This run uses the ASAP7 PDK with modified .lib files. The gates' delay, capacitance and power values were changed, so the results differ from those of the original ASAP7. The other PDK files (.lef, .gds, wire RC) are unchanged.

## config.mk

```make
export PLATFORM = asap7
export DESIGN_NAME = uart_tx
export DESIGN_NICKNAME = d
export VERILOG_FILES = /design/src/rtl/uart_tx.sv
export SDC_FILE = /design/constraint.sdc
export NUM_CORES = 1
export LEC_CHECK = 0
export BC_NLDM_LIB_FILES = /design/modified/asap7sc7p5t_AO_RVT_FF_nldm_211120.lib /design/modified/asap7sc7p5t_INVBUF_RVT_FF_nldm_220122.lib /design/modified/asap7sc7p5t_OA_RVT_FF_nldm_211120.lib /design/modified/asap7sc7p5t_SIMPLE_RVT_FF_nldm_211120.lib /design/modified/asap7sc7p5t_SEQ_RVT_FF_nldm_220123.lib
export CORE_MARGIN = 1
export CORE_UTILIZATION = 62
export CORNER = BC
export DETAILED_ROUTE_END_ITERATION = 16
export DONT_BUFFER_PORTS = 1
export PLACE_DENSITY = 0.76
export RECOVER_POWER = 50
export SLEW_MARGIN = 20
export SYNTH_ARGS = -nofsm -noshare
export SYNTH_HDL_FRONTEND = slang
export SYNTH_SLANG_ARGS = --single-unit
```

## constraint.sdc

```tcl
# times in ps, capacitances in fF
create_clock -name clk -period 403 [get_ports clk]
set_input_delay 80.6 -clock clk [delete_from_list [all_inputs] [get_ports clk]]
set_output_delay 80.6 -clock clk [all_outputs]
set_load 1 [all_outputs]
```

## src/rtl/uart_tx.sv

```systemverilog
// UART transmitter: start bit, DATA_WIDTH data bits LSB first, even parity, stop bit.
// Bit period is 16 oversample ticks, matching the receiver's timing arithmetic.
module uart_tx #(
  parameter int CLK_FREQ   = 50_000_000,
  parameter int BAUD_RATE  = 115_200,
  parameter int DATA_WIDTH = 8
) (
  input  logic                  clk,
  input  logic                  reset,
  input  logic [DATA_WIDTH-1:0] tx_data,
  input  logic                  tx_valid,
  output logic                  tx_ready,
  output logic                  TxD,
  output logic                  busy,
  output logic                  tx_done
);

  localparam int CYCLES_PER_TICK = CLK_FREQ / (BAUD_RATE * 16);
  localparam int CYCLES_PER_BIT  = CYCLES_PER_TICK * 16;
  localparam int BCW             = $clog2(CYCLES_PER_BIT);
  localparam int DCW             = $clog2(DATA_WIDTH) + 1;
  localparam logic [BCW-1:0] BIT_LAST  = BCW'(CYCLES_PER_BIT - 1);
  localparam logic [DCW-1:0] DATA_LAST = DCW'(DATA_WIDTH - 1);

  typedef enum logic [2:0] {IDLE, START, DATA, PARITY, STOP} state_t;

  state_t                state;
  logic [BCW-1:0]        bit_cnt;
  logic [DCW-1:0]        data_cnt;
  logic [DATA_WIDTH-1:0] shreg;
  logic                  parity;

  always_ff @(posedge clk or negedge reset) begin
    if (!reset) begin
      state    <= IDLE;
      bit_cnt  <= '0;
      data_cnt <= '0;
      shreg    <= '0;
      parity   <= 1'b0;
      TxD      <= 1'b1;
      tx_ready <= 1'b1;
      busy     <= 1'b0;
      tx_done  <= 1'b0;
    end else begin
      tx_done <= 1'b0;
      case (state)
        IDLE: begin
          bit_cnt  <= '0;
          data_cnt <= '0;
          if (tx_valid) begin
            shreg    <= tx_data;
            parity   <= ^tx_data;
            TxD      <= 1'b0;
            state    <= START;
            busy     <= 1'b1;
            tx_ready <= 1'b0;
          end
        end
        default: begin
          if (bit_cnt == BIT_LAST) begin
            bit_cnt <= '0;
            // Each bit boundary decides what TxD carries for the next period.
            case (state)
              START: begin
                TxD   <= shreg[0];
                shreg <= shreg >> 1;
                state <= DATA;
              end
              DATA: begin
                if (data_cnt == DATA_LAST) begin
                  data_cnt <= '0;
                  TxD      <= parity;
                  state    <= PARITY;
                end else begin
                  data_cnt <= data_cnt + DCW'(1);
                  TxD      <= shreg[0];
                  shreg    <= shreg >> 1;
                end
              end
              PARITY: begin
                TxD   <= 1'b1;
                state <= STOP;
              end
              STOP: begin
                state    <= IDLE;
                tx_done  <= 1'b1;
                busy     <= 1'b0;
                tx_ready <= 1'b1;
              end
              default: state <= IDLE;
            endcase
          end else begin
            bit_cnt <= bit_cnt + BCW'(1);
          end
        end
      endcase
    end
  end

endmodule

```

## asap7_excerpts/config.mk

```make
# From asap7/config.mk (excerpt)
# A value set with ?= is a default, which the design's own settings replace.
export DONT_USE_CELLS          = *x1p*_ASAP7* *xp*_ASAP7*
export DONT_USE_CELLS          += SDF* ICG*
export IO_PLACER_H             ?= M4
export IO_PLACER_V             ?= M5
export MIN_ROUTING_LAYER       ?= M2
export MIN_CLK_ROUTING_LAYER   ?= M4
export MAX_ROUTING_LAYER       ?= M7
```

## asap7_excerpts/tech.lef

```lef
# From asap7/lef/asap7_tech_1x_201209.lef (excerpt)
LAYER M1
  TYPE ROUTING ;
  DIRECTION VERTICAL ;
  PITCH 0.036 ;
  WIDTH 0.018 ;
END M1
LAYER M2
  TYPE ROUTING ;
  DIRECTION HORIZONTAL ;
  WIDTH 0.018 ;
  PITCH 0.045 0.036 ;
END M2
LAYER M3
  TYPE ROUTING ;
  DIRECTION VERTICAL ;
  PITCH 0.036 ;
  WIDTH 0.018 ;
END M3
LAYER M4
  TYPE ROUTING ;
  DIRECTION HORIZONTAL ;
  PITCH 0.048 ;
  WIDTH 0.024 ;
END M4
LAYER M5
  TYPE ROUTING ;
  DIRECTION VERTICAL ;
  PITCH 0.048 ;
  WIDTH 0.024 ;
END M5
LAYER M6
  TYPE ROUTING ;
  DIRECTION HORIZONTAL ;
  PITCH 0.064 ;
  WIDTH 0.032 ;
END M6
LAYER M7
  TYPE ROUTING ;
  DIRECTION VERTICAL ;
  PITCH 0.064 ;
  WIDTH 0.032 ;
  TYPE ROUTING ;
  DIRECTION VERTICAL ;
END M7
# From asap7/lef/asap7sc7p5t_28_R_1x_220121a.lef (excerpt)
SITE asap7sc7p5t
  CLASS CORE ;
  SIZE 0.054 BY 0.270 ;
END asap7sc7p5t
```

## asap7_excerpts/setRC.tcl

```tcl
# From asap7/setRC.tcl (excerpt)
# Resistance in kohm and capacitance in fF, per um of wire. Final timing uses extracted values instead.
set_layer_rc -layer M2 -resistance 4.62311E-02 -capacitance 1.84542E-01
set_layer_rc -layer M3 -resistance 3.63251E-02 -capacitance 1.53955E-01
set_layer_rc -layer M4 -resistance 2.03083E-02 -capacitance 1.89434E-01
set_layer_rc -layer M5 -resistance 1.93005E-02 -capacitance 1.71593E-01
set_layer_rc -layer M6 -resistance 1.18619E-02 -capacitance 1.76146E-01
set_layer_rc -layer M7 -resistance 1.25311E-02 -capacitance 1.47030E-01
set_wire_rc -signal -resistance 3.23151E-02 -capacitance 1.73323E-01
set_wire_rc -clock -resistance 5.13971E-02 -capacitance 1.44549E-01
```

## asap7_excerpts/modified/cells.lib

```liberty
/* modified .lib: these are not the original PDK's values */
/* Excerpt of the modified library that the flow read. It holds, for a selection of cell families,
   the type with the most instances after synthesis of run 1. Some cells of the worst setup path
   after synthesis of run 1 are included. Some of that path's arcs have their delay table, with only
   the index points near the path's slews and loads. Of an arc's conditions, only those that set its
   delay on the path are kept. The other tables are samples, cut to their first index points. Units
   and nominal conditions, the same in each file, are given once. Other cells, attributes and tables
   are omitted. */
/* /design/modified/asap7sc7p5t_AO_RVT_FF_nldm_211120.lib (modified) */
library (asap7sc7p5t_AO_RVT_FF_nldm_211120) {
  delay_model : table_lookup;
  capacitive_load_unit (1,ff);
  leakage_power_unit : "1pW";
  time_unit : "1ps";
  voltage_unit : "1V";
  nom_voltage : 0.77;
  lu_table_template (delay_template_7x7_x1) {
    variable_1 : input_net_transition;
    variable_2 : total_output_net_capacitance;
  }
  cell (AOI22x1_ASAP7_75t_R) {
    area : 0.1458;
    leakage_power () {
      value : 117.795;
    }
    pin (Y) {
      direction : output;
      function : "(!A1 * !B1) + (!A1 * !B2) + (!A2 * !B1) + (!A2 * !B2)";
      timing () {
        related_pin : "A1";
        timing_sense : negative_unate;
        timing_type : combinational;
        cell_rise (delay_template_7x7_x1) {
          index_1 ("5, 10, 20");
          index_2 ("0.72, 1.44");
          values ( \
            "9.38301, 11.3752", \
            "10.9886, 12.9711", \
            "13.9021, 16.2143" \
          );
        }
      }
    }
    pin (A1) {
      direction : input;
      capacitance : 1.16294;
      rise_capacitance : 1.16294;
      fall_capacitance : 1.14646;
    }
    pin (A2) {
      direction : input;
      capacitance : 1.29491;
      rise_capacitance : 1.29491;
      fall_capacitance : 1.29449;
    }
    pin (B1) {
      direction : input;
      capacitance : 1.07009;
      rise_capacitance : 1.06939;
      fall_capacitance : 1.07009;
    }
    pin (B2) {
      direction : input;
      capacitance : 1.2111;
      rise_capacitance : 1.19693;
      fall_capacitance : 1.2111;
    }
  }
}
/* /design/modified/asap7sc7p5t_INVBUF_RVT_FF_nldm_220122.lib (modified) */
library (asap7sc7p5t_INVBUF_RVT_FF_nldm_211120) {
  lu_table_template (delay_template_7x7_x1) {
    variable_1 : input_net_transition;
    variable_2 : total_output_net_capacitance;
  }
  cell (BUFx2_ASAP7_75t_R) {
    area : 0.0729;
    leakage_power () {
      value : 68.7131;
    }
    pin (Y) {
      direction : output;
      function : "A";
    }
    pin (A) {
      direction : input;
      capacitance : 0.513567;
      rise_capacitance : 0.513567;
      fall_capacitance : 0.513268;
    }
  }
  cell (BUFx3_ASAP7_75t_R) {
    area : 0.08748;
    pin (Y) {
      direction : output;
      function : "A";
      timing () {
        related_pin : "A";
        timing_sense : positive_unate;
        timing_type : combinational;
        cell_fall (delay_template_7x7_x1) {
          index_1 ("5, 10, 20, 40");
          index_2 ("2.88, 5.76");
          values ( \
            "14.3371, 17.1622", \
            "16.0168, 18.8348", \
            "19.2206, 22.0438", \
            "24.1212, 27.0697" \
          );
        }
      }
    }
    pin (A) {
      direction : input;
      capacitance : 0.617227;
      rise_capacitance : 0.617096;
      fall_capacitance : 0.617227;
    }
  }
  cell (INVx1_ASAP7_75t_R) {
    area : 0.04374;
    leakage_power () {
      value : 27.3976;
    }
    pin (Y) {
      direction : output;
      function : "!A";
      timing () {
        related_pin : "A";
        timing_sense : negative_unate;
        timing_type : combinational;
        cell_rise (delay_template_7x7_x1) {
          index_1 ("5, 10, 20");
          index_2 ("0.72, 1.44, 2.88");
          values ( \
            "6.84692, 9.45037, 14.5483", \
            "8.79538, 11.6673, 16.7423", \
            "11.5528, 15.3676, 21.3788" \
          );
        }
      }
    }
    pin (A) {
      direction : input;
      capacitance : 0.608507;
      rise_capacitance : 0.608473;
      fall_capacitance : 0.608507;
    }
  }
}
/* /design/modified/asap7sc7p5t_OA_RVT_FF_nldm_211120.lib (modified) */
library (asap7sc7p5t_OA_RVT_FF_nldm_211120) {
  lu_table_template (delay_template_7x7_x1) {
    variable_1 : input_net_transition;
    variable_2 : total_output_net_capacitance;
  }
  cell (OA211x2_ASAP7_75t_R) {
    area : 0.11664;
    leakage_power () {
      value : 80.2051;
    }
    pin (Y) {
      direction : output;
      function : "(A1 * B * C) + (A2 * B * C)";
    }
    pin (A1) {
      direction : input;
      capacitance : 0.367993;
      rise_capacitance : 0.364915;
      fall_capacitance : 0.367993;
    }
    pin (A2) {
      direction : input;
      capacitance : 0.387885;
      rise_capacitance : 0.387646;
      fall_capacitance : 0.387885;
    }
    pin (B) {
      direction : input;
      capacitance : 0.297172;
      rise_capacitance : 0.297172;
      fall_capacitance : 0.292598;
    }
    pin (C) {
      direction : input;
      capacitance : 0.304137;
      rise_capacitance : 0.304137;
      fall_capacitance : 0.298617;
    }
  }
  cell (OAI21x1_ASAP7_75t_R) {
    area : 0.11664;
    pin (Y) {
      direction : output;
      function : "(!A1 * !A2) + (!B)";
      timing () {
        related_pin : "B";
        timing_sense : negative_unate;
        timing_type : combinational;
        when : "(!A1 * A2)";
        cell_rise (delay_template_7x7_x1) {
          index_1 ("10, 20");
          index_2 ("0.72, 1.44");
          values ( \
            "8.36702, 10.2624", \
            "10.8884, 13.4664" \
          );
        }
      }
    }
    pin (A1) {
      direction : input;
      capacitance : 0.842663;
      rise_capacitance : 0.842663;
      fall_capacitance : 0.832946;
    }
    pin (A2) {
      direction : input;
      capacitance : 0.733666;
      rise_capacitance : 0.732775;
      fall_capacitance : 0.733666;
    }
    pin (B) {
      direction : input;
      capacitance : 0.937645;
      rise_capacitance : 0.937224;
      fall_capacitance : 0.937645;
    }
  }
}
/* /design/modified/asap7sc7p5t_SIMPLE_RVT_FF_nldm_211120.lib (modified) */
library (asap7sc7p5t_SIMPLE_RVT_FF_nldm_250407) {
  lu_table_template (delay_template_7x7) {
    variable_1 : input_net_transition;
    variable_2 : total_output_net_capacitance;
  }
  power_lut_template (power_template_7x7) {
    variable_1 : input_transition_time;
    variable_2 : total_output_net_capacitance;
  }
  cell (AND3x1_ASAP7_75t_R) {
    area : 0.08748;
    cell_leakage_power : 43.2031;
    leakage_power () {
      value : 43.2031;
    }
    pin (Y) {
      direction : output;
      function : "(A * B * C)";
      timing () {
        related_pin : "A";
        timing_sense : positive_unate;
        timing_type : combinational;
        cell_rise (delay_template_7x7) {
          index_1 ("5, 10");
          index_2 ("0.72, 1.44, 2.88");
          values ( \
            "20.3637, 23.6733, 29.3247", \
            "21.9871, 25.2783, 30.9209" \
          );
        }
      }
    }
    pin (A) {
      direction : input;
      capacitance : 0.509591;
      rise_capacitance : 0.508889;
      fall_capacitance : 0.509591;
    }
    pin (B) {
      direction : input;
      capacitance : 0.477709;
      rise_capacitance : 0.477709;
      fall_capacitance : 0.468995;
    }
    pin (C) {
      direction : input;
      capacitance : 0.503425;
      rise_capacitance : 0.503425;
      fall_capacitance : 0.494113;
    }
  }
  cell (NAND2x1_ASAP7_75t_R) {
    area : 0.08748;
    cell_leakage_power : 62.7996;
    leakage_power () {
      value : 62.7996;
    }
    pin (Y) {
      direction : output;
      function : "(!A) + (!B)";
      timing () {
        related_pin : "A";
        timing_sense : negative_unate;
        timing_type : combinational;
        cell_rise (delay_template_7x7) {
          index_1 ("5, 10, 20");
          index_2 ("0.72, 1.44, 2.88");
          values ( \
            "8.22024, 10.3426, 14.4683", \
            "9.95762, 12.0927, 16.2464", \
            "13.032, 15.5724, 19.8898" \
          );
        }
      }
      internal_power () {
        related_pin : "B";
        rise_power (power_template_7x7) {
          index_1 ("5, 10");
          index_2 ("0.72, 1.44, 2.88");
          values ( \
            "0.380718, 0.416248, 0.448757", \
            "0.347238, 0.378063, 0.413918" \
          );
        }
      }
    }
    pin (A) {
      direction : input;
      capacitance : 0.938713;
      rise_capacitance : 0.938713;
      fall_capacitance : 0.90942;
    }
    pin (B) {
      direction : input;
      capacitance : 0.940078;
      rise_capacitance : 0.938678;
      fall_capacitance : 0.940078;
    }
  }
  cell (NOR2x1_ASAP7_75t_R) {
    area : 0.08748;
    cell_leakage_power : 37.6158;
    leakage_power () {
      value : 37.6158;
    }
    pin (Y) {
      direction : output;
      function : "(!A * !B)";
      timing () {
        related_pin : "A";
        timing_sense : negative_unate;
        timing_type : combinational;
        cell_rise (delay_template_7x7) {
          index_1 ("5, 10");
          index_2 ("0.72, 1.44, 2.88");
          values ( \
            "11.2577, 14.392, 20.5223", \
            "13.2798, 16.5141, 22.6751" \
          );
        }
      }
    }
    pin (A) {
      direction : input;
      capacitance : 0.860658;
      rise_capacitance : 0.831673;
      fall_capacitance : 0.860658;
    }
    pin (B) {
      direction : input;
      capacitance : 0.87231;
      rise_capacitance : 0.87231;
      fall_capacitance : 0.870762;
    }
  }
  cell (OR3x1_ASAP7_75t_R) {
    area : 0.08748;
    cell_leakage_power : 39.3156;
    leakage_power () {
      value : 39.3156;
    }
    pin (Y) {
      direction : output;
      function : "(A) + (B) + (C)";
    }
    pin (A) {
      direction : input;
      capacitance : 0.457587;
      rise_capacitance : 0.457587;
      fall_capacitance : 0.456727;
    }
    pin (B) {
      direction : input;
      capacitance : 0.429231;
      rise_capacitance : 0.421022;
      fall_capacitance : 0.429231;
    }
    pin (C) {
      direction : input;
      capacitance : 0.452388;
      rise_capacitance : 0.443214;
      fall_capacitance : 0.452388;
    }
  }
  cell (OR4x1_ASAP7_75t_R) {
    area : 0.10206;
    pin (Y) {
      direction : output;
      function : "(A) + (B) + (C) + (D)";
      timing () {
        related_pin : "D";
        timing_sense : positive_unate;
        timing_type : combinational;
        cell_fall (delay_template_7x7) {
          index_1 ("5, 10, 20, 40, 80");
          index_2 ("0.72, 1.44, 2.88");
          values ( \
            "39.2352, 43.6669, 50.9156", \
            "40.4595, 44.8879, 52.129", \
            "42.779, 47.2196, 54.4604", \
            "46.439, 50.9738, 58.319", \
            "51.6846, 56.3398, 63.8684" \
          );
        }
      }
    }
    pin (A) {
      direction : input;
      capacitance : 0.459851;
      rise_capacitance : 0.459851;
      fall_capacitance : 0.458766;
    }
    pin (B) {
      direction : input;
      capacitance : 0.429551;
      rise_capacitance : 0.421501;
      fall_capacitance : 0.429551;
    }
    pin (C) {
      direction : input;
      capacitance : 0.428634;
      rise_capacitance : 0.419766;
      fall_capacitance : 0.428634;
    }
    pin (D) {
      direction : input;
      capacitance : 0.44131;
      rise_capacitance : 0.431669;
      fall_capacitance : 0.44131;
    }
  }
  cell (OR4x2_ASAP7_75t_R) {
    area : 0.11664;
    pin (Y) {
      direction : output;
      function : "(A) + (B) + (C) + (D)";
      timing () {
        related_pin : "B";
        timing_sense : positive_unate;
        timing_type : combinational;
        cell_fall (delay_template_7x7) {
          index_1 ("10, 20, 40");
          index_2 ("2.88, 5.76, 11.52");
          values ( \
            "52.5185, 60.5979, 73.8273", \
            "55.7688, 63.8459, 77.0818", \
            "62.6158, 70.6723, 83.9616" \
          );
        }
      }
    }
    pin (A) {
      direction : input;
      capacitance : 0.459867;
      rise_capacitance : 0.459867;
      fall_capacitance : 0.459063;
    }
    pin (B) {
      direction : input;
      capacitance : 0.429779;
      rise_capacitance : 0.421591;
      fall_capacitance : 0.429779;
    }
    pin (C) {
      direction : input;
      capacitance : 0.428178;
      rise_capacitance : 0.419641;
      fall_capacitance : 0.428178;
    }
    pin (D) {
      direction : input;
      capacitance : 0.4408;
      rise_capacitance : 0.431209;
      fall_capacitance : 0.4408;
    }
  }
  cell (OR5x1_ASAP7_75t_R) {
    area : 0.11664;
    pin (Y) {
      direction : output;
      function : "(A) + (B) + (C) + (D) + (E)";
      timing () {
        related_pin : "D";
        timing_sense : positive_unate;
        timing_type : combinational;
        cell_fall (delay_template_7x7) {
          index_1 ("20, 40, 80");
          index_2 ("0.72, 1.44");
          values ( \
            "51.7472, 56.639", \
            "56.0438, 60.9801", \
            "61.9209, 67.0102" \
          );
        }
      }
    }
    pin (A) {
      direction : input;
      capacitance : 0.397138;
      rise_capacitance : 0.397138;
      fall_capacitance : 0.395805;
    }
    pin (B) {
      direction : input;
      capacitance : 0.365735;
      rise_capacitance : 0.357759;
      fall_capacitance : 0.365735;
    }
    pin (C) {
      direction : input;
      capacitance : 0.364332;
      rise_capacitance : 0.355969;
      fall_capacitance : 0.364332;
    }
    pin (D) {
      direction : input;
      capacitance : 0.364616;
      rise_capacitance : 0.355604;
      fall_capacitance : 0.364616;
    }
    pin (E) {
      direction : input;
      capacitance : 0.393154;
      rise_capacitance : 0.383568;
      fall_capacitance : 0.393154;
    }
  }
  cell (TIEHIx1_ASAP7_75t_R) {
    area : 0.04374;
    cell_leakage_power : 0.683228;
    leakage_power () {
      value : 0.683228;
    }
    pin (H) {
      direction : output;
      function : "1";
    }
  }
  cell (XNOR2x2_ASAP7_75t_R) {
    area : 0.16038;
    cell_leakage_power : 134.298;
    leakage_power () {
      value : 134.298;
    }
    pin (Y) {
      direction : output;
      function : "(A * B) + (!A * !B)";
      timing () {
        related_pin : "A";
        timing_sense : non_unate;
        timing_type : combinational;
        cell_rise (delay_template_7x7) {
          index_1 ("5, 10");
          index_2 ("1.44, 2.88, 5.76");
          values ( \
            "39.3971, 43.7051, 51.4396", \
            "41.5923, 45.9106, 53.6374" \
          );
        }
      }
      internal_power () {
        related_pin : "B";
        rise_power (power_template_7x7) {
          index_1 ("5, 10");
          index_2 ("1.44, 2.88");
          values ( \
            "2.17814, 2.21252", \
            "2.15733, 2.18965" \
          );
        }
      }
    }
    pin (A) {
      direction : input;
      capacitance : 0.909082;
      rise_capacitance : 0.903697;
      fall_capacitance : 0.909082;
    }
    pin (B) {
      direction : input;
      capacitance : 0.852046;
      rise_capacitance : 0.852046;
      fall_capacitance : 0.771302;
    }
  }
}
/* /design/modified/asap7sc7p5t_SEQ_RVT_FF_nldm_220123.lib (modified) */
library (asap7sc7p5t_SEQ_RVT_FF_nldm_220123) {
  lu_table_template (delay_template_7x7) {
    variable_1 : input_net_transition;
    variable_2 : total_output_net_capacitance;
  }
  power_lut_template (passive_power_template_7x1) {
    variable_1 : input_transition_time;
  }
  cell (DFFASRHQNx1_ASAP7_75t_R) {
    area : 0.37908;
    leakage_power () {
      value : 133.47;
    }
    pin (QN) {
      direction : output;
      function : "IQN";
      timing () {
        related_pin : "CLK";
        timing_sense : non_unate;
        timing_type : rising_edge;
        cell_fall (delay_template_7x7) {
          index_1 ("5, 10");
          index_2 ("2.88, 5.76");
          values ( \
            "54.2377, 65.4123", \
            "56.0216, 67.1929" \
          );
        }
      }
    }
    pin (CLK) {
      direction : input;
      capacitance : 0.412585;
      rise_capacitance : 0.412585;
      fall_capacitance : 0.412426;
      internal_power () {
        when : "(!D * !RESETN * !SETN * !QN)";
        rise_power (passive_power_template_7x1) {
          index_1 ("5, 10, 20");
          values ( \
            "0.4683, 0.461524, 0.454961" \
          );
        }
      }
    }
    pin (D) {
      direction : input;
      capacitance : 0.511212;
      rise_capacitance : 0.511212;
      fall_capacitance : 0.508819;
    }
    pin (RESETN) {
      direction : input;
      capacitance : 0.658385;
      rise_capacitance : 0.658385;
      fall_capacitance : 0.656248;
    }
    pin (SETN) {
      direction : input;
      capacitance : 0.954857;
      rise_capacitance : 0.95293;
      fall_capacitance : 0.954857;
    }
    ff (IQN,IQNN) {
      clear : "!SETN";
      clocked_on : "CLK";
      next_state : "!D";
      preset : "!RESETN";
    }
  }
}
```

# results with the modified .lib
# ---- Word-level counts from Yosys, hierarchy flattened
# Index checks and enable logic that the tools add are counted.
dict set report totals {
  register_bits 29
  output_inout_bits 4
  inputBits 11
  wordCells 64
}
dict set report op_classes {
  mux 31
  eq_ne 9
  addsub 2
  reduce_logical 13
}
# operator n
set op_table {}
lappend op_table {{8-bit 2-to-1 mux} 4}
lappend op_table {{9-bit 2-to-1 mux} 2}
lappend op_table {{4-bit 2-to-1 mux} 4}
lappend op_table {{8-bit one-hot mux with 2 select lines} 1}
lappend op_table {{1-bit 2-to-1 mux} 14}
lappend op_table {{3-bit 2-to-1 mux} 4}
lappend op_table {{9-bit by 1-bit adder with 9-bit output (second input constant)} 1}
lappend op_table {{9-bit equality test (second input constant)} 1}
lappend op_table {{3-bit one-hot mux with 3 select lines} 1}
lappend op_table {{3-bit AND reduction} 3}
lappend op_table {{8-bit parity} 1}
lappend op_table {{3-bit by 2-bit equality test with 1-bit output (second input constant)} 2}
lappend op_table {{3-bit inequality test (second input constant)} 2}
lappend op_table {{2-bit nonzero test} 3}
lappend op_table {{4-bit by 1-bit adder with 4-bit output (second input constant)} 1}
lappend op_table {{4-bit by 3-bit equality test with 1-bit output (second input constant)} 1}
lappend op_table {{2-bit AND reduction} 2}
lappend op_table {{4-bit AND reduction} 1}
lappend op_table {{4-bit nonzero test} 1}
lappend op_table {{3-bit by 1-bit equality test with 1-bit output (second input constant)} 1}
lappend op_table {{3-bit equality test (second input constant)} 1}
lappend op_table {{3-bit zero test} 1}
lappend op_table {{1-bit one-hot mux with 3 select lines} 1}
lappend op_table {{3-bit nonzero test} 1}
lappend op_table {{2-bit inequality test (second input constant)} 1}

# ---- Longest topological paths before layout
# Gate-level depths: netlist of run 1.
dict set report depth {
  word_depth 5
  ltp_mapped 8
  ltp_nobuf 5
}

# ---- Least setup slack after synthesis of run 1
# Ideal clock, no wire load.
dict set report synth_timing {
  kind {flip-flop to flip-flop}
  start {reg bit_cnt[0]}
  end {reg data_cnt[2]}
  required_ps 384.7
  setup_time_ps 18.3
  slack_ps 91.8
  path_stages_with_launch 7
  path_buffers 1
  period_less_slack_ps 311.2
  t_arrival_ps 292.9
  cell_sequence {DFFASRHQNx1 > OR4x2 > OR5x1 > BUFx3 > OR4x1 > OR4x1 > OAI21x1}
}
dict set report synth_between {
  elab_chain_cells 3
}
# element line
set synth_rtl {}
lappend synth_rtl {{from (decl)} 28} ;# logic [BCW-1:0] bit_cnt;
lappend synth_rtl {{from (signal assigned)} 93} ;# bit_cnt <= bit_cnt + BCW'(1);
lappend synth_rtl {{9-bit equality test} 60} ;# if (bit_cnt == BIT_LAST) begin
lappend synth_rtl {{2-bit nonzero test (no source line)} n/a}
lappend synth_rtl {{2-bit AND reduction (no source line)} n/a}
lappend synth_rtl {{to (signal assigned)} 75} ;# data_cnt <= data_cnt + DCW'(1);
lappend synth_rtl {{to (decl)} 29} ;# logic [DCW-1:0] data_cnt;
# No other way between the ends.
# A chain may end at the register's enable or synchronous reset.

# ---- Worst setup path in the final report of run 1
# Ends and elaborated chain as after synthesis.

# ---- The excerpt's cells in the synthesized netlist of run 1
# cell n area_um2
set synth_cell_usage {}
lappend synth_cell_usage {DFFASRHQNx1 29 10.993}
lappend synth_cell_usage {INVx1 15 0.656}
lappend synth_cell_usage {NAND2x1 14 1.225}
lappend synth_cell_usage {OA211x2 10 1.166}
lappend synth_cell_usage {OAI21x1 9 1.050}
lappend synth_cell_usage {XNOR2x2 8 1.283}
lappend synth_cell_usage {AND3x1 7 0.612}
lappend synth_cell_usage {AOI22x1 6 0.875}
lappend synth_cell_usage {BUFx2 6 0.437}
lappend synth_cell_usage {NOR2x1 5 0.437}
lappend synth_cell_usage {OR3x1 4 0.350}
lappend synth_cell_usage {OR4x1 3 0.306}
lappend synth_cell_usage {BUFx3 3 0.262}
lappend synth_cell_usage {OR4x2 1 0.117}
lappend synth_cell_usage {OR5x1 1 0.117}
lappend synth_cell_usage {TIEHIx1 1 0.044}
lappend synth_cell_usage {{types not in the excerpt (15)} 38 4.097}
lappend synth_cell_usage {{all cells} 160 24.028}

# ---- Worst setup path after synthesis of run 1, arc by arc
# Ideal clock, no wire load.
dict set report synth_launch {
  kind {flip-flop to flip-flop}
  launch_clock_arrival_ps 0.0
}
# cell pins edge_in_out in_slew_ps fanout load_cap_fF arc_delay_ps
set synth_arcs {}
lappend synth_arcs {DFFASRHQNx1 CLK->QN rise->fall 0.0 5 2.93 52.6}
lappend synth_arcs {OR4x2 B->Y fall->fall 31.4 6 3.65 61.8}
lappend synth_arcs {OR5x1 D->Y fall->fall 27.9 1 0.62 52.7}
lappend synth_arcs {BUFx3 A->Y fall->fall 16.8 9 5.23 20.5}
lappend synth_arcs {OR4x1 D->Y fall->fall 12.6 3 2.33 50.0}
lappend synth_arcs {OR4x1 D->Y fall->fall 28.0 1 0.94 45.6}
lappend synth_arcs {OAI21x1 B->Y fall->rise 17.8 1 0.51 9.6}
dict set report synth_path_end {
  t_arrival_ps 292.9
  required_ps 384.7
  slack_ps 91.8
}

# results with the modified .lib
==> results of run 1 <==
[layer usage]
layer	up-vias	part of all wire	routed length, µm	global-route usage
M5	0	0.043	16	0.03415
M1	577	-	-	-
M6	0	0	0	0
M3	94	0.50	189	0.1411
M2	870	0.34	128	0.1509
M7	-	0	0	0
M4	12	0.10	39	0.03256
[sequential cells by signal, summed over array words and instances, names as in the netlist]
signal	flops
bit_cnt	9
shreg	8
data_cnt	4
state	3
TxD	1
busy	1
parity	1
tx_done	1
tx_ready	1
[Yosys cell counts]
cell         instances
OA21x2               5
AO21x1               6
DFFASRHQNx1         29
OR4x2                1
NOR3x1               1
XNOR2x2              8
AO32x1               4
OR2x2                2
AND5x1               1
BUFx3                3
XOR2x2               2
BUFx4f               2
AOI21x1              2
AND4x1               2
NOR2x1               5
OR3x1                4
INVx1               15
OA211x2             10
TIEHIx1              1
AOI22x1              6
BUFx2                6
OR2x4                1
OR4x1                3
AND2x2               5
OR5x1                1
OAI21x1              9
NAND2x1             14
NAND3x1              1
AND4x2               2
OR3x2                2
AND3x1               7
[worst max path at each step]
stage,startpoint,end,slack (ps)
2_1_floorplan,bit_cnt[0]$_DFF_PN0_,data_cnt[2]$_DFFE_PN0P_,92
5_1_grt,bit_cnt[0]$_DFF_PN0_,data_cnt[2]$_DFFE_PN0P_,71
4_1_cts,bit_cnt[0]$_DFF_PN0_,data_cnt[2]$_DFFE_PN0P_,78
3_5_place_dp,bit_cnt[0]$_DFF_PN0_,data_cnt[2]$_DFFE_PN0P_,82
6_report,bit_cnt[0]$_DFF_PN0_,data_cnt[2]$_DFFE_PN0P_,78
3_3_place_gp,bit_cnt[0]$_DFF_PN0_,data_cnt[2]$_DFFE_PN0P_,87
[cells by family (layout without fill, tap and decap cells)]
| kind of cell | after synthesis | after routing | synth area share |
|---|---|---|---|
| compound gates | 42 | 42 | 0.2008 |
| xor+xnor | 10 | 10 | 0.06675 |
| buf+inv | 26 | 24 | 0.06614 |
| flops | 29 | 29 | 0.4575 |
| other cells | 1 | 29 | 0.001820 |
| simple gates | 52 | 52 | 0.2069 |
[layout make-up]
cell class	count	area share
multi-input cells	104	0.4320
flip-flops and latches	29	0.4166
well taps	44	0.04862
repair buffers	2	0.006630
inverters	15	0.02486
clock buffers	7	0.02320
tie cells	29	0.04807
[stage by stage]
stage	instances	utilization	setup slack, ps	cell area (µm²)	power, mW
6_report	230	0.7217	77.79	26.39	0.4504
5_1_grt	230	0.7217	71.43	26.39	0.4626
4_1_cts	230	0.7217	77.85	26.39	0.4502
3_5_place_dp	223	0.7049	82.03	25.78	0.3670
3_3_place_gp	223	0.7049	86.88	25.78	0.3642
2_1_floorplan	188	-	91.79	25.25	0.3717
[report_power, final]
group          internal [mW]  switching, mW  leakage (nW)
registers              0.177         0.0220          2.21
logic                  0.102         0.0647          6.66
clock network         0.0560         0.0295         0.326
==> run_results.csv, run 1 <==
group,metric,value,unit
clock_network,clkTransAtPathRegs,18,ps
sta,hold_viol_final,0,
route,num_vias,1553,
clock_network,cts_sinks,29,
route,routed_via_density,6.752,
critical_path,path_buf_inv,1,
placement,gp_congestion,0.5184,
sta,fin_crit,325.2,ps
critical_path,cpPeakStageDelay,64,ps
sta,slew_headroom,0.7492,
clock_network,ctsLongestPathBuffers,2,
sta,rsz0062_at_grt,"false",
route,drc,0,
critical_path,cp.required,423,ps
logic_synthesis,syn_inst,160,
cells_and_area,drive_above_1_share,0.2527,
sta,final.setup.tns,0,ps
grt,grt_pass1_wl,611,µm
critical_path,crit_path_start_kind,"register",
clock_network,htree_levels,2,
cells_and_area,layout.nets,197,
logic_synthesis,synth_top_cell_area_share,0.4575,
logic_synthesis,synth_warnings,1,
route,drt-initial-drc-count,23,
logic_synthesis,synth.yosys.seq_area_share,0.4575,
clock_network,cts_root_buf,"BUFx2",
critical_path,rr_endpoint,"data_cnt[2]$_DFFE_PN0P_",
route,wire_per_inst,1.630,µm
flow_run,drv_cap,0,
logic_synthesis,netlist_top_cells_area,"DFFASRHQNx1 46%, XNOR2x2 5.3%, NAND2x1 5.1%",
power_and_ir_drop,ir_worst_vdd,3.912,mV
critical_path,reg2regPathDepth,6,
critical_path,r2r_slack,78,ps
route,drt_pass1_iterations,3,
grt,grt_max_degree,30,
logic_synthesis,yosysTopAreaCell,"DFFASRHQNx1",
die,start_util,0.6571,
clock_network,cts_resized,0,
critical_path,rr_startpoint,"bit_cnt[0]$_DFF_PN0_",
die,die_h,8.225,µm
clock_network,post_cts.repair.setup_buffers,0,
cells_and_area,multi_input_area,11.40,µm²
logic_synthesis,synth_area,24.03,µm²
grt,grt_pass1_vias,1391,
sta,tightest_slew,80.26,ps
cells_and_area,syn_to_final_growth,9.829,%
critical_path,path_delay_family,"simple AND/OR/NAND/NOR gates",
min_path,hold_class,"primary input to asynchronous set/reset pin",
power_and_ir_drop,leakage,9.202,nW
critical_path,endpoint_kind,"register",
cells_and_area,nFillCells,178,
clock_network,cts-buffers-inserted,5,
route,wirelength,375,µm
grt,grt-ovfl-total,0,
logic_synthesis,syn_avg_cell_area,0.1502,µm²
logic_synthesis,ys_seq_elements,29,
critical_path,slowest_stage,"OR4x2",
cells_and_area,ff_latch_area,10.99,µm²
die,dieArea,67.65,µm²
critical_path,worstPathMaxFanout,9,
power_and_ir_drop,pwr_density_cell,17070,mW/mm²
sta,final_max_slew_viol_count,0,
sta,fmax,3075,MHz
placement,dpl.hpwl,276.3,µm
placement,io_buffers,0,
die,io_pins,15,
die,placementRows,22,
route,postRouteAntennaNets,0,
critical_path,arrival,345,ps
clock_network,postCtsHoldBufs,0,
critical_path,crit_cells,6,
die,die_w,8.225,µm
clock_network,clk_latency,36,ps
critical_path,worstPathCellList,"OR4x2, OR5x1, BUFx3, OR4x1, OR4x1, OAI21x1",
sta,finClkSkew,2.701,ps
sta,period_share,0.8070,
die,core,36.57,µm²
cells_and_area,final_cell_mix,"29 x DFFASRHQNx1, 29 x TIEHIx1, 15 x INVx1",
logic_synthesis,ys_types,31,
critical_path,crit_top_cell,"OR4x1",
grt,grt_use_total,0.07243,
cells_and_area,n_antenna_cell,0,
critical_path,critical_path_class,"register to register",
sta,setup-violations-final,0,
clock_network,cts_tree,"built",
status,outcome,"completed",
sta,holdWs,17.34,ps
Note: power is estimated with default switching activity, not from simulation.
==> run 2: changes to the inputs <==
==> constraint.sdc (replaced) <==
# times in ps, capacitances in fF
create_clock -name clk -period 330 [get_ports clk]
set_input_delay 66 -clock clk [delete_from_list [all_inputs] [get_ports clk]]
set_output_delay 66 -clock clk [all_outputs]
set_load 1 [all_outputs]
# results with the modified .lib
==> run 2 against run 1 <==
Cell count rose by 1.7%. Hold slack got worse by 13 ps. Critical path depth fell by 1. Largest cell class unchanged. Largest power group unchanged.
==> run_results.csv, run 2 (synthesis results as in run 1) <==
group,metric,value,unit
sta,final.setup.tns,0,ps
die,placementRows,22,
route,wire_per_inst,1.658,µm
die,core,36.57,µm²
route,drc,0,
grt,grt_use_m3,0.1506,
cells_and_area,regMostFlops,"bit_cnt",
cells_and_area,final_cell_mix,"29 x DFFASRHQNx1, 29 x TIEHIx1, 15 x INVx1",
clock_network,cts_sinks,29,
sta,hold_viol_final,0,
cells_and_area,fin_cells,234,
die,start_util,0.6571,
cells_and_area,syn_to_final_growth,10.68,%
sta,fmax,3235,MHz
clock_network,cts_tree,"built",
route,routed_via_density,6.692,
status,outcome,"completed",
power_and_ir_drop,pwr_density_cell,20600,mW/mm²
critical_path,slowest_stage,"OR4x2",
sta,holdWs,4.372,ps
sta,setup-violations-final,0,
placement,dpl-instance-area,25.95,µm²
cells_and_area,layout.nets,200,
cells_and_area,reg_top3,"bit_cnt (9), shreg (8), data_cnt (4)",
clock_network,htree_levels,2,
critical_path,worstPathMaxFanout,6,
placement,place_inst,225,
critical_path,cp.required,350,ps
placement,dpl.hpwl,286.2,µm
die,io_pins,15,
critical_path,reg2regPathDepth,5,
clock_network,ctsLongestPathBuffers,2,
cells_and_area,largest_register_ffs,9,
grt,grt-ovfl-total,0,
die,die_w,8.225,µm
power_and_ir_drop,leakage,9.270,nW
power_and_ir_drop,ir_worst_vdd,4.470,mV
cells_and_area,final_area,26.59,µm²
grt,grt-busiest-layer,"M2",
sta,final_max_slew_viol_count,0,
critical_path,endpoint_kind,"register",
grt,gr-usage-m2,0.1664,
clock_network,clkTransAtPathRegs,19,ps
grt,grt_use_total,0.07548,
placement,gp_congestion,0.5068,
route,drt-initial-drc-count,23,
die,die_h,8.225,µm
grt,grt_max_degree,30,
clock_network,clk_latency,37,ps
grt,grt_pass1_vias,1445,
critical_path,path_delay_family,"simple AND/OR/NAND/NOR gates",
sta,slew_headroom,0.7576,
sta,rsz0062_at_grt,"false",
route,postRouteAntennaNets,0,
critical_path,crit_path_start_kind,"register",
critical_path,worstPathCellList,"OR4x2, OR5x1, OR4x1, OR4x1, OAI21x1",
sta,tightest_slew,77.57,ps
sta,finClkSkew,3.376,ps
critical_path,arrival,329,ps
route,num_vias,1566,
clock_network,postCtsHoldBufs,0,
clock_network,cts_root_buf,"BUFx2",
clock_network,cts_resized,0,
route,wirelength,388,µm
grt,use_m4,0.03440,
critical_path,path_buf_inv,0,
min_path,hold_class,"primary input to asynchronous set/reset pin",
cells_and_area,drive_above_1_share,0.2684,
clock_network,cts-buffers-inserted,5,
sta,fin_crit,309.1,ps
sta,period_share,0.9366,
grt,grt_pass1_wl,651,µm
critical_path,critical_path_class,"register to register",
flow_run,drv_cap,0,
route,drt_pass1_iterations,4,
cells_and_area,n_antenna_cell,0,
critical_path,cpPeakStageDelay,65,ps
critical_path,crit_cells,5,
placement,io_buffers,0,
critical_path,crit_top_cell,"OR4x1",
die,dieArea,67.65,µm²
clock_network,post_cts.repair.setup_buffers,0,
-- run 2: per-stage QoR --
| stage | util | total power, mW | worst slack, ps |
|---|---|---|---|
| global placement | 0.7097 | 0.4530 | 28.57 |
| finish | 0.7273 | 0.5479 | 20.91 |
| detailed placement | 0.7097 | 0.4569 | 24.03 |
| CTS | 0.7257 | 0.5496 | 20.25 |
| floorplan | - | 0.4539 | 18.79 |
| global route | 0.7273 | 0.5622 | 12.40 |
-- run 2: worst paths after layout --
| kind | slack, ps | from | endpoint |
|---|---|---|---|
| worst max register to register | 21 | bit_cnt[0]$_DFF_PN0_ | data_cnt[2]$_DFFE_PN0P_ |
| min in group clk | 31 | tx_data[7] | shreg[7]$_DFFE_PN0P_ |
| worst min-delay path | 4 | reset | TxD$_DFFE_PN1P_ |
| max in group asynchronous | 290 | reset | tx_ready$_DFFE_PN1P_ |
| worst min register to register | 42 | shreg[5]$_DFFE_PN0P_ | shreg[5]$_DFFE_PN0P_ |
| worst max-delay path | 21 | bit_cnt[0]$_DFF_PN0_ | data_cnt[2]$_DFFE_PN0P_ |
-- run 2: power by group --
| group | switching, mW | total, mW | internal (mW) |
|---|---|---|---|
| Clock | 0.0373 | 0.0950 | 0.0577 |
| Sequential | 0.0271 | 0.243 | 0.216 |
| Combinational | 0.0803 | 0.210 | 0.130 |
| Total | 0.145 | 0.548 | 0.403 |
-- run 2: layout make-up --
type / count / area [µm²]
multi-input combinational: 104 / 11.40
tie: 29 / 1.268
tap: 44 / 1.283
timing repair buffer: 5 / 0.4082
clock buffer: 8 / 0.5832
fill: 190 / 9.973
sequential: 29 / 10.99
inverter: 15 / 0.6561
-- run 2: per-layer routing --
| metal | wire (µm) | share of wire |
|---|---|---|
| M2 | 135 | 0.35 |
| M6 | 1 | 0.0026 |
| M7 | 0 | 0 |
| M5 | 12 | 0.031 |
| M3 | 200 | 0.52 |
| M4 | 38 | 0.098 |
